--- src/rtl/ram_arbiter.sv ---
// Arbitrates a single dual-port RAM between a priority CPU and an opportunistic host.
// The host uses whichever RAM port the CPU leaves idle, and gets a forced slot after starving.
module ram_arbiter #(
    parameter int unsigned AWIDTH       = 8,
    parameter int unsigned DWIDTH       = 16,
    parameter int unsigned STARVE_LIMIT = 8
) (
    input  logic              clk,
    input  logic              rst,
    input  logic              cpu_rd,
    input  logic              cpu_wr,
    input  logic [AWIDTH-1:0] cpu_raddr,
    input  logic [AWIDTH-1:0] cpu_waddr,
    input  logic [DWIDTH-1:0] cpu_wdata,
    output logic [DWIDTH-1:0] cpu_rdata,
    output logic              cpu_stall,
    input  logic              host_req,
    input  logic              host_we,
    input  logic [AWIDTH-1:0] host_addr,
    input  logic [DWIDTH-1:0] host_wdata,
    output logic              host_gnt,
    output logic              host_rvalid,
    output logic [DWIDTH-1:0] host_rdata,
    output logic              ram_rd,
    output logic              ram_wr,
    output logic [AWIDTH-1:0] ram_raddr,
    output logic [AWIDTH-1:0] ram_waddr,
    output logic [DWIDTH-1:0] ram_wdata,
    input  logic [DWIDTH-1:0] ram_rdata
);

    typedef enum logic [1:0] {StIdle, StForce, StRdResp} state_e;

    localparam logic [7:0] CntLast = 8'(STARVE_LIMIT - 1);

    state_e     state_q, state_d;
    logic [7:0] cnt_q, cnt_d;
    logic       stall_q, stall_d;
    logic       rvalid_q, rvalid_d;
    logic       slot_free;
    logic       host_rd_go;
    logic       host_wr_go;

    always_comb begin
        slot_free  = (state_q == StIdle) && (host_we ? !cpu_wr : !cpu_rd);
        host_gnt   = (state_q == StForce) || (host_req && slot_free);
        host_rd_go = host_gnt && !host_we;
        host_wr_go = host_gnt && host_we;

        // The host overrides only the port it uses; the other CPU port passes through.
        ram_rd    = cpu_rd || host_rd_go;
        ram_raddr = host_rd_go ? host_addr : cpu_raddr;
        ram_wr    = cpu_wr || host_wr_go;
        ram_waddr = host_wr_go ? host_addr : cpu_waddr;
        ram_wdata = host_wr_go ? host_wdata : cpu_wdata;

        cpu_rdata   = ram_rdata;
        host_rdata  = ram_rdata;
        cpu_stall   = stall_q;
        host_rvalid = rvalid_q && !rst;
    end

    always_comb begin
        state_d = state_q;
        cnt_d   = cnt_q;
        unique case (state_q)
            StIdle: begin
                if (host_gnt) begin
                    cnt_d   = 8'd0;
                    state_d = host_we ? StIdle : StRdResp;
                end else if (!host_req) begin
                    cnt_d = 8'd0;
                end else begin
                    if (cnt_q < CntLast) cnt_d = cnt_q + 8'd1;
                    if (cnt_d == CntLast) state_d = StForce;
                end
            end
            StForce: begin
                cnt_d   = 8'd0;
                state_d = host_we ? StIdle : StRdResp;
            end
            StRdResp: state_d = StIdle;
            default:  state_d = StIdle;
        endcase
        if (rst) begin
            state_d = StIdle;
            cnt_d   = 8'd0;
        end
        stall_d  = (state_d == StForce);
        rvalid_d = (state_d == StRdResp);
    end

    always_ff @(posedge clk) begin
        state_q  <= state_d;
        cnt_q    <= cnt_d;
        stall_q  <= stall_d;
        rvalid_q <= rvalid_d;
    end

endmodule

--- config.mk ---
export PLATFORM = ihp-sg13g2
export DESIGN_NAME = ram_arbiter
export DESIGN_NICKNAME = d
export VERILOG_FILES = /design/src/rtl/ram_arbiter.sv
export SDC_FILE = /design/constraint.sdc
export NUM_CORES = 1
export LEC_CHECK = 0
export ABC_AREA = 1
export ABC_CLOCK_PERIOD_IN_PS = 1300
export BUFFER_PORTS_ARGS = -buffer_cell sg13g2_buf_2
export CORE_MARGIN = 18
export CORE_UTILIZATION = 32
export DETAILED_ROUTE_END_ITERATION = 8
export PLACE_DENSITY = 0.75
export REMOVE_ABC_BUFFERS = 1
export SETUP_SLACK_MARGIN = 0.3
export SLEW_MARGIN = 0
export SYNTH_ARGS = -nofsm -noshare
export SYNTH_HDL_FRONTEND = slang
export SYNTH_SLANG_ARGS = --single-unit
--- constraint.sdc ---
create_clock -name clk -period 1.3 [get_ports clk]
set_input_delay 0.26 -clock clk [delete_from_list [all_inputs] [get_ports clk]]
set_output_delay 0.26 -clock clk [all_outputs]
set_load 0.02 [all_outputs]
==> results_dict.tcl, run 1 <==
set metrics [dict create \
    grt_use_metal2 0.1781 \
    core_mm2 0.005770 \
    die_w_um 113.0 \
    clock-sinks 10 \
    max_slew_margin 0.9380 \
    drv_fanout 0 \
    clk_pin_slew_worst_paths_ns 0.04 \
    maxCapViolCount 0 \
    endpoint_kind "primary output" \
    cpMostUsedCell "buf_1" \
    required_ns 1.04 \
    setup_slack_ns -0.06419 \
    setup-violations-final 25 \
    setup_tns_ns -0.3413 \
    r2r_start "cpu_stall" \
    dr.first_iter.drc_count 33 \
    place_worst_setup_slack_ns -0.04169 \
    antenna_found_initial 0 \
    holdCritStartpoint "rst" \
    grt_util_all_layers 0.07621 \
    hold_class "in2reg" \
    outcome "finished, violations left" \
    worst_pin_slew_ns 0.1556 \
    gp_congestion 0.6101 \
    clk_latency_ns 0.17 \
    cts_buffers 3 \
    hold_buffers 0 \
    violations "negative setup slack" \
    num-nets-final 370 \
    synth.largest_area_cell "dfrbpq_1" \
    grt.overflow.total 0 \
    cp.depth 13 \
    critPathSlowestCell "nand3_1" \
    yosysUniqueCellTypes 19 \
    post-route-period-util 1.049 \
    grt_setup_unrepaired "true" \
    finalMaxSlewViolations 0 \
    timing.rr.end "cnt_q[7]" \
    detail-route-antenna-nets 0 \
    critPathMaxStageDelay_ns 0.08 \
    startpoint_type "input pin" \
    grt_pass1_wl_um 10150 \
    root_buffer "buf_4" \
    cp_cell_sequence "buf_2, nand2_2, nand3_1, nand2_1, nand2_1, inv_2, buf_1, buf_1, buf_1, buf_1, buf_1, buf_2, buf_8" \
    synthFlopType "dfrbpq_1" \
    yosysMostFrequentCell "nand2_1" \
    antennaDiodeCount 0 \
    drive_above_1_share 0.4310 \
    fp.dieH_um 113.0 \
    cp.buffers_inverters 9 \
    first_global_vias 1461 \
    grtUsagemetal4 0 \
    skew_ns 0.001687 \
    avgSynthCellArea_um2 9.875 \
    io_buffers 98 \
    holdPathStages 2 \
    synthesis.area_mm2 0.001896 \
    wire_per_inst_um 25.00 \
    ys_seq_area_frac 0.2584 \
    grt_busiest_layer "Metal2" \
    crit_path_max_fanout 3 \
    clk_path_buf_depth 2 \
    cp.arrival_ns 1.10 \
    hold_end "rvalid_q" \
    syn_to_final_growth_pct 60.57 \
    fin_crit_ns 1.364 \
    power.leakage_nw 191.7 \
    synth_top_cell_area_share 0.2584 \
    wirelength_um 7251 \
    timing.fmax_ghz 0.7330 \
    r2r_cells 6 \
    cts_tree "done" \
    grt_use_metal3 0.1260 \
    firstDrtPassIters 4 \
    vias 1446 \
    yosys_warnings 1 \
    total_power_w 0.0009108 \
    synthTopCellsByCount "nand2_1, o21ai_1, inv_1" \
    syn_inst 192 \
    io_pins 147 \
    drcViolationCount 0 \
    tap_cells 0 \
    dieArea_mm2 0.01276 \
    ir_worst_vdd_v 0.001544 \
    rrSetupSlack_ns 0.41 \
    critical-path-top-delay-family "buffers and inverters" \
    grt_max_degree 9 \
    dpl.hpwl_um 6198 \
    synth_area_leaders "dfrbpq_1, o21ai_1, nand2_1" \
    h-tree-depth 1 \
    hold_viol_final 0 \
    start_util 0.3286 \
    viasPerCell 4.986 \
    powerDensity_mw_per_mm2 299.2 \
    num_rows 20 \
    critical_path_class "in2out" \
    synth-seq-cells 10 \
]
## cells by family (layout without fill, tap and decap cells)
logic type | Yosys count | after routing | share of synthesized area
compound gates | 39 | 39 | 0.1866
buf+inv | 73 | 162 | 0.2670
other cells | 1 | 10 | 0.003828
simple gates | 69 | 69 | 0.2842
flops | 10 | 10 | 0.2584
## metrics by stage
stage	instance area (um2)	hold WS, ns	util	cells
floorplan	1649	0.2569	-	163
global placement	2743	0.2665	0.4755	281
detailed placement	2743	0.2684	0.4755	281
CTS	2979	0.2409	0.5164	290
global route	3045	0.2485	0.5277	290
finish	3045	0.2453	0.5277	290
## sequential cells by signal (all words and copies together) (netlist names)
name,cells
rvalid_q,1
cpu_stall,1
cnt_q,8
## worst max path at each step
stage                  from      endpoint
floorplan           host_we  ram_waddr[0]
global placement    host_we  ram_wdata[2]
detailed placement  host_we  ram_waddr[5]
CTS                 host_we  ram_waddr[5]
global route        host_we  ram_waddr[4]
finish               cpu_wr      host_gnt
## per-layer routing
layer | vias to the layer above | wire (um)
Metal1 | 750 | -
Metal5 | - | 137
Metal3 | 28 | 3265
Metal4 | 4 | 95
Metal2 | 664 | 3752
## cell usage in the layout, fill, tap and decap left out
cell and n:
buf_2 101, nand2_1 40, o21ai_1 34, inv_1 33, nor2_1 11, dfrbpq_1 10
tiehi 10, buf_8 10, buf_1 9, a21oi_1 5, buf_4 5, nand2_2 4
nand3_1 4, nor3_1 3, nand2b_1 2, nor2b_1 2, buf_16 2, inv_4 1
inv_2 1, nor2_2 1, nand3b_1 1, and3_1 1
## report_power, final
group	internal (W)	total (W)	switching (W)
logic	0.000167	0.000338	0.000170
registers	0.000421	0.000424	0.00000236
clock network	0.0000846	0.000150	0.0000649
## area by class of cell
cell class                 instances  area [um2]
inverter                          35       197.8
fill                             362        2725
clock buffer                       3       43.55
sequential                        10       489.9
multi-input combinational        108       903.6
tie                               10       72.58
timing repair buffer             124        1337
## what timing repair did
| action | in CTS | in global routing |
|---|---|---|
| pin swaps | 3 | 6 |
| setup endpoints to repair | 35 | 37 |
| gates resized for setup | 17 | 7 |
| gates cloned | 0 | 0 |
| setup buffers | 6 | 0 |
No activity file was read; power rests on OpenSTA's default activity.
==> run 2: changes to the inputs <==
Settings changed: REMOVE_ABC_BUFFERS 1 to unset.
==> run 2 against run 1 <==
  * The run still ends with negative setup slack unresolved
  * Sequential share of layout area down 0.79 points
  * Worst hold slack about the same
  * Count of clock-buffer cells in the layout unchanged
  * Sequential power about the same
  * Worst setup slack better by 0.041 ns
  * Clock skew down 0.0010 ns
  * Design area up 5.2%
==> results_dict.tcl, run 2 (synthesized netlist as in run 1, its figures left out) <==
set metrics [dict create \
    syn_to_final_growth_pct 68.90 \
    grt.overflow.total 0 \
    dieArea_mm2 0.01276 \
    setup_slack_ns -0.02322 \
    fp.dieH_um 113.0 \
    num_rows 20 \
    cts_buffers 3 \
    r2r_cells 10 \
    holdPathStages 2 \
    drcViolationCount 0 \
    place_worst_setup_slack_ns -0.1160 \
    power.leakage_nw 188.2 \
    skew_ns 0.0006478 \
    dp_cells 276 \
    hold_class "in2reg" \
    post-route-period-util 1.018 \
    violations "negative setup slack" \
    start_util 0.3286 \
    outcome "finished, violations left" \
    critical_path_class "in2out" \
    powerDensity_mw_per_mm2 289.0 \
    hold_ws_ns 0.2456 \
    max_slew_margin 0.9427 \
    dpl.hpwl_um 5046 \
    root_buffer "buf_4" \
    die_w_um 113.0 \
    wirelength_um 5947 \
    viasPerCell 4.651 \
    fillers 339 \
    first_global_vias 1245 \
    cp.arrival_ns 1.06 \
    detail-route-antenna-nets 0 \
    io_buffers 98 \
    clk_pin_slew_worst_paths_ns 0.04 \
    clock-sinks 10 \
    fin_cells 289 \
    grt_util_all_layers 0.05907 \
    maxCapViolCount 0 \
    drive_above_1_share 0.4360 \
    io_pins 147 \
    clk_path_buf_depth 2 \
    endpoint_kind "primary output" \
    dr.first_iter.drc_count 67 \
    drv_fanout 0 \
    num-nets-final 369 \
    grt_pass1_wl_um 8258 \
    core_mm2 0.005770 \
    h-tree-depth 1 \
    largest_reg_flops 8 \
    crit_path_max_fanout 8 \
    setup-violations-final 13 \
    layout_common_cells "buf_2, nand2_1, o21ai_1" \
    clk_latency_ns 0.16 \
    largest-register "cnt_q" \
    ir_worst_vdd_v 0.001916 \
    setup_tns_ns -0.09381 \
    grt_setup_unrepaired "true" \
    startpoint_type "input pin" \
    hold_viol_final 0 \
    firstDrtPassIters 4 \
    antenna_found_initial 0 \
    gp_congestion 0.5791 \
    wire_per_inst_um 20.58 \
    finalInstanceArea_mm2 0.003202 \
    tap_cells 0 \
    timing.fmax_ghz 0.7557 \
    mostFrequentLayoutCell "buf_2" \
    antennaDiodeCount 0 \
    fin_crit_ns 1.323 \
    finalMaxSlewViolations 0 \
    grt_max_degree 9 \
    vias 1344 \
    required_ns 1.04 \
    cts_tree "done" \
    post_dp_cell_area_mm2 0.002714 \
    worst_pin_slew_ns 0.1438 \
    hold_buffers 0 \
]
==> run 2: final cells by class <==
class | count | area [um2] | share of cell area
Inverter | 35 | 206.8 | 0.06459
Clock buffer | 3 | 43.55 | 0.01360
Sequential cell | 10 | 489.9 | 0.1530
Timing Repair Buffer | 123 | 1475 | 0.4606
Tie cell | 10 | 72.58 | 0.02266
Multi-Input combinational cell | 108 | 914.5 | 0.2856
==> run 2: repair_timing <==
item | CTS | global route
setup endpoints to repair | 35 | 43
setup buffers | 7 | 3
pin swaps | 4 | 9
gates resized for setup | 15 | 18
cloned | 0 | 0
==> run 2: path summary, 6_finish.rpt <==
kind / from / to / slack [ns]
setup / recovery: host_we / ram_waddr[4] / -0.02
setup reg to reg: cpu_stall / rvalid_q / 0.40
hold / removal: rst / rvalid_q / 0.25
hold reg to reg: cnt_q[6] / cnt_q[6] / 0.28
==> run 2: per-layer routing <==
| layer | global-route usage | vias up | wire [um] |
|---|---|---|---|
| Metal3 | 0.07942 | 24 | 2182 |
| Metal4 | 0.001526 | 0 | 109 |
| Metal5 | 0 | - | 0 |
| Metal1 | - | 752 | - |
| Metal2 | 0.1667 | 568 | 3655 |
==> run 2: where the power goes <==
part	total [W]	switching, W	internal, W
Combinational	0.000356	0.000171	0.000185
Clock	0.000146	0.0000619	0.0000845
Sequential	0.000423	0.00000196	0.000421
==> run 2: stage by stage <==
stage,utilization,power (W)
final,0.5550,0.0009255
after global routing,0.5550,0.0009686
after CTS,0.5173,0.0008980
after detailed placement,0.4704,0.0007187
after global placement,0.4704,0.0007135
after floorplan,-,0.0006244
==> run 2: critical path, cell delays in order <==
cell and delay, ns:
buf_16 0.06, nand2_2 0.03, nand3_1 0.09, nand2_2 0.05, nand2_2 0.05, inv_2 0.04, nand2_2 0.05, buf_8 0.12
buf_16 0.09, o21ai_1 0.10, buf_2 0.13
==> run 3: changes to the inputs <==
Settings changed: CTS_BUF_LIST set to sg13g2_buf_16.
==> run 3 against run 2 <==
  * The run still ends with negative setup slack unresolved
  * Worst hold slack improved by 0.025 ns
  * Sequential share of layout area fell by 0.45 points
  * Cell count rose by 0.35%
  * Via count rose by 0.52%
  * Register-to-register slack barely moved
  * Power rose by 31%
  * Clock power rose to 2.9 times the previous value
  * First-iteration DRC count fell by 1.5%
  * Critical path depth did not move
  * Combinational power barely moved
  * Critical path type unchanged
  * Largest cell class unchanged
==> results_dict.tcl, run 3 (synthesized netlist as in run 1, its figures left out) <==
set metrics [dict create \
    startpoint_type "input pin" \
    core_mm2 0.005770 \
    setup_slack_ns -0.02219 \
    seqCellArea_um2 489.9 \
    dieArea_mm2 0.01276 \
    drive_above_1_share 0.4379 \
    cts_tree "done" \
    multi_input_area_um2 918.1 \
    skew_ns 0.0001092 \
    mostFrequentLayoutCell "buf_2" \
    max_slew_margin 0.9407 \
    grt.overflow.total 0 \
    tap_cells 0 \
    gp_congestion 0.5791 \
    clk_latency_ns 0.12 \
    maxCapViolCount 0 \
    critical_path_class "in2out" \
    hold_class "reg2reg" \
    fillers 331 \
    root_buffer "buf_16" \
    worst_pin_slew_ns 0.1488 \
    syn_to_final_growth_pct 74.07 \
    outcome "finished, violations left" \
    dpl.hpwl_um 5046 \
    clk_path_buf_depth 2 \
    antennaDiodeCount 0 \
    h-tree-depth 1 \
    grt_max_degree 9 \
    wirelength_um 5997 \
    grt_setup_unrepaired "true" \
    drv_fanout 0 \
    vias 1351 \
    layout_common_cells "buf_2, nand2_1, o21ai_1" \
    hold_buffers 0 \
    grt_util_all_layers 0.05957 \
    endpoint_kind "primary output" \
    setup-violations-final 20 \
    cts_buffers 3 \
    timing.fmax_ghz 0.7563 \
    io_buffers 98 \
    num_rows 20 \
    die_w_um 113.0 \
    place_worst_setup_slack_ns -0.1160 \
    grt_pass1_wl_um 8258 \
    clock-sinks 10 \
    first_global_vias 1243 \
    drcViolationCount 0 \
    total_power_w 0.001210 \
    io_pins 147 \
    ir_worst_vdd_v 0.005854 \
    fp.dieH_um 113.0 \
    clk_pin_slew_worst_paths_ns 0.02 \
    start_util 0.3286 \
    hold_viol_final 0 \
    antenna_found_initial 0 \
    fin_crit_ns 1.322 \
    crit_path_max_fanout 8 \
    largest-register "cnt_q" \
    finalMaxSlewViolations 0 \
    violations "negative setup slack" \
    firstDrtPassIters 4 \
    viasPerCell 4.659 \
    wire_per_inst_um 20.68 \
    num-nets-final 370 \
    post-route-period-util 1.017 \
    detail-route-antenna-nets 0 \
    dr.first_iter.drc_count 66 \
    cp.arrival_ns 1.06 \
    powerDensity_mw_per_mm2 366.7 \
    largest_reg_flops 8 \
    power.leakage_nw 185.1 \
    required_ns 1.04 \
]
==> run 3: changes by cell type in the layout (fill, tap and decap cells not counted) <==
cell | before | now
nor2_1 | 11 | 10
inv_1 | 32 | 33
inv_2 | 2 | 1
buf_2 | 96 | 98
buf_16 | 8 | 11
nor2_2 | 1 | 2
buf_4 | 6 | 2
==> run 3: critical path, cell delays in order <==
cell and delay [ns]:
buf_16 0.06, nand2_2 0.03, nand3_1 0.09, nand2_2 0.05, nand2_2 0.05, inv_2 0.04
nand2_2 0.05, buf_8 0.12, buf_16 0.09, o21ai_1 0.09, buf_2 0.13
==> run 3: metrics by stage <==
step | utilization | area [um2] | hold slack [ns] | std cells | setup TNS [ns]
3_5_place_dp | 0.4704 | 2714 | 0.2689 | 276 | -1.914
5_1_grt | 0.5720 | 3300 | 0.2888 | 290 | -2.346
4_1_cts | 0.5333 | 3077 | 0.2748 | 286 | 0
2_1_floorplan | - | 2010 | 0.2569 | 201 | 0
6_report | 0.5720 | 3300 | 0.2701 | 290 | -0.1817
3_3_place_gp | 0.4704 | 2714 | 0.2661 | 276 | -0.8632
==> run 3: final timing paths <==
kind	slack, ns	depth (start not counted)	start	end
max	-0.02	11	host_we	ram_waddr[4]
min	0.27	1	cnt_q[6]	cnt_q[6]
max reg2reg	0.39	10	cpu_stall	rvalid_q
min reg2reg	0.27	1	cnt_q[6]	cnt_q[6]
==> run 3: layout make-up <==
type / instances / area share
Timing Repair Buffer: 124 / 0.4481
Tie cell: 10 / 0.02199
Clock buffer: 3 / 0.04123
Inverter: 35 / 0.06212
Sequential cell: 10 / 0.1484
Multi-Input combinational cell: 108 / 0.2782
==> run 3: where the power goes <==
group          internal [W]  switching (W)
Sequential         0.000423     0.00000191
Combinational      0.000186       0.000172
Clock              0.000335      0.0000921
==> run 3: what timing repair did <==
action / in CTS / in global routing
setup endpoints to repair: 37 / 42
pin swaps: 4 / 11
gates resized for setup: 15 / 18
setup buffers: 7 / 4
==> run 3: per-layer routing <==
metal   vias to the layer above  wire length (um)  global-route usage
Metal3                       26              2179             0.07856
Metal2                      570              3672              0.1701
Metal1                      755                 -                   -
Metal4                        0               145            0.001526
Metal5                        -                 0                   0
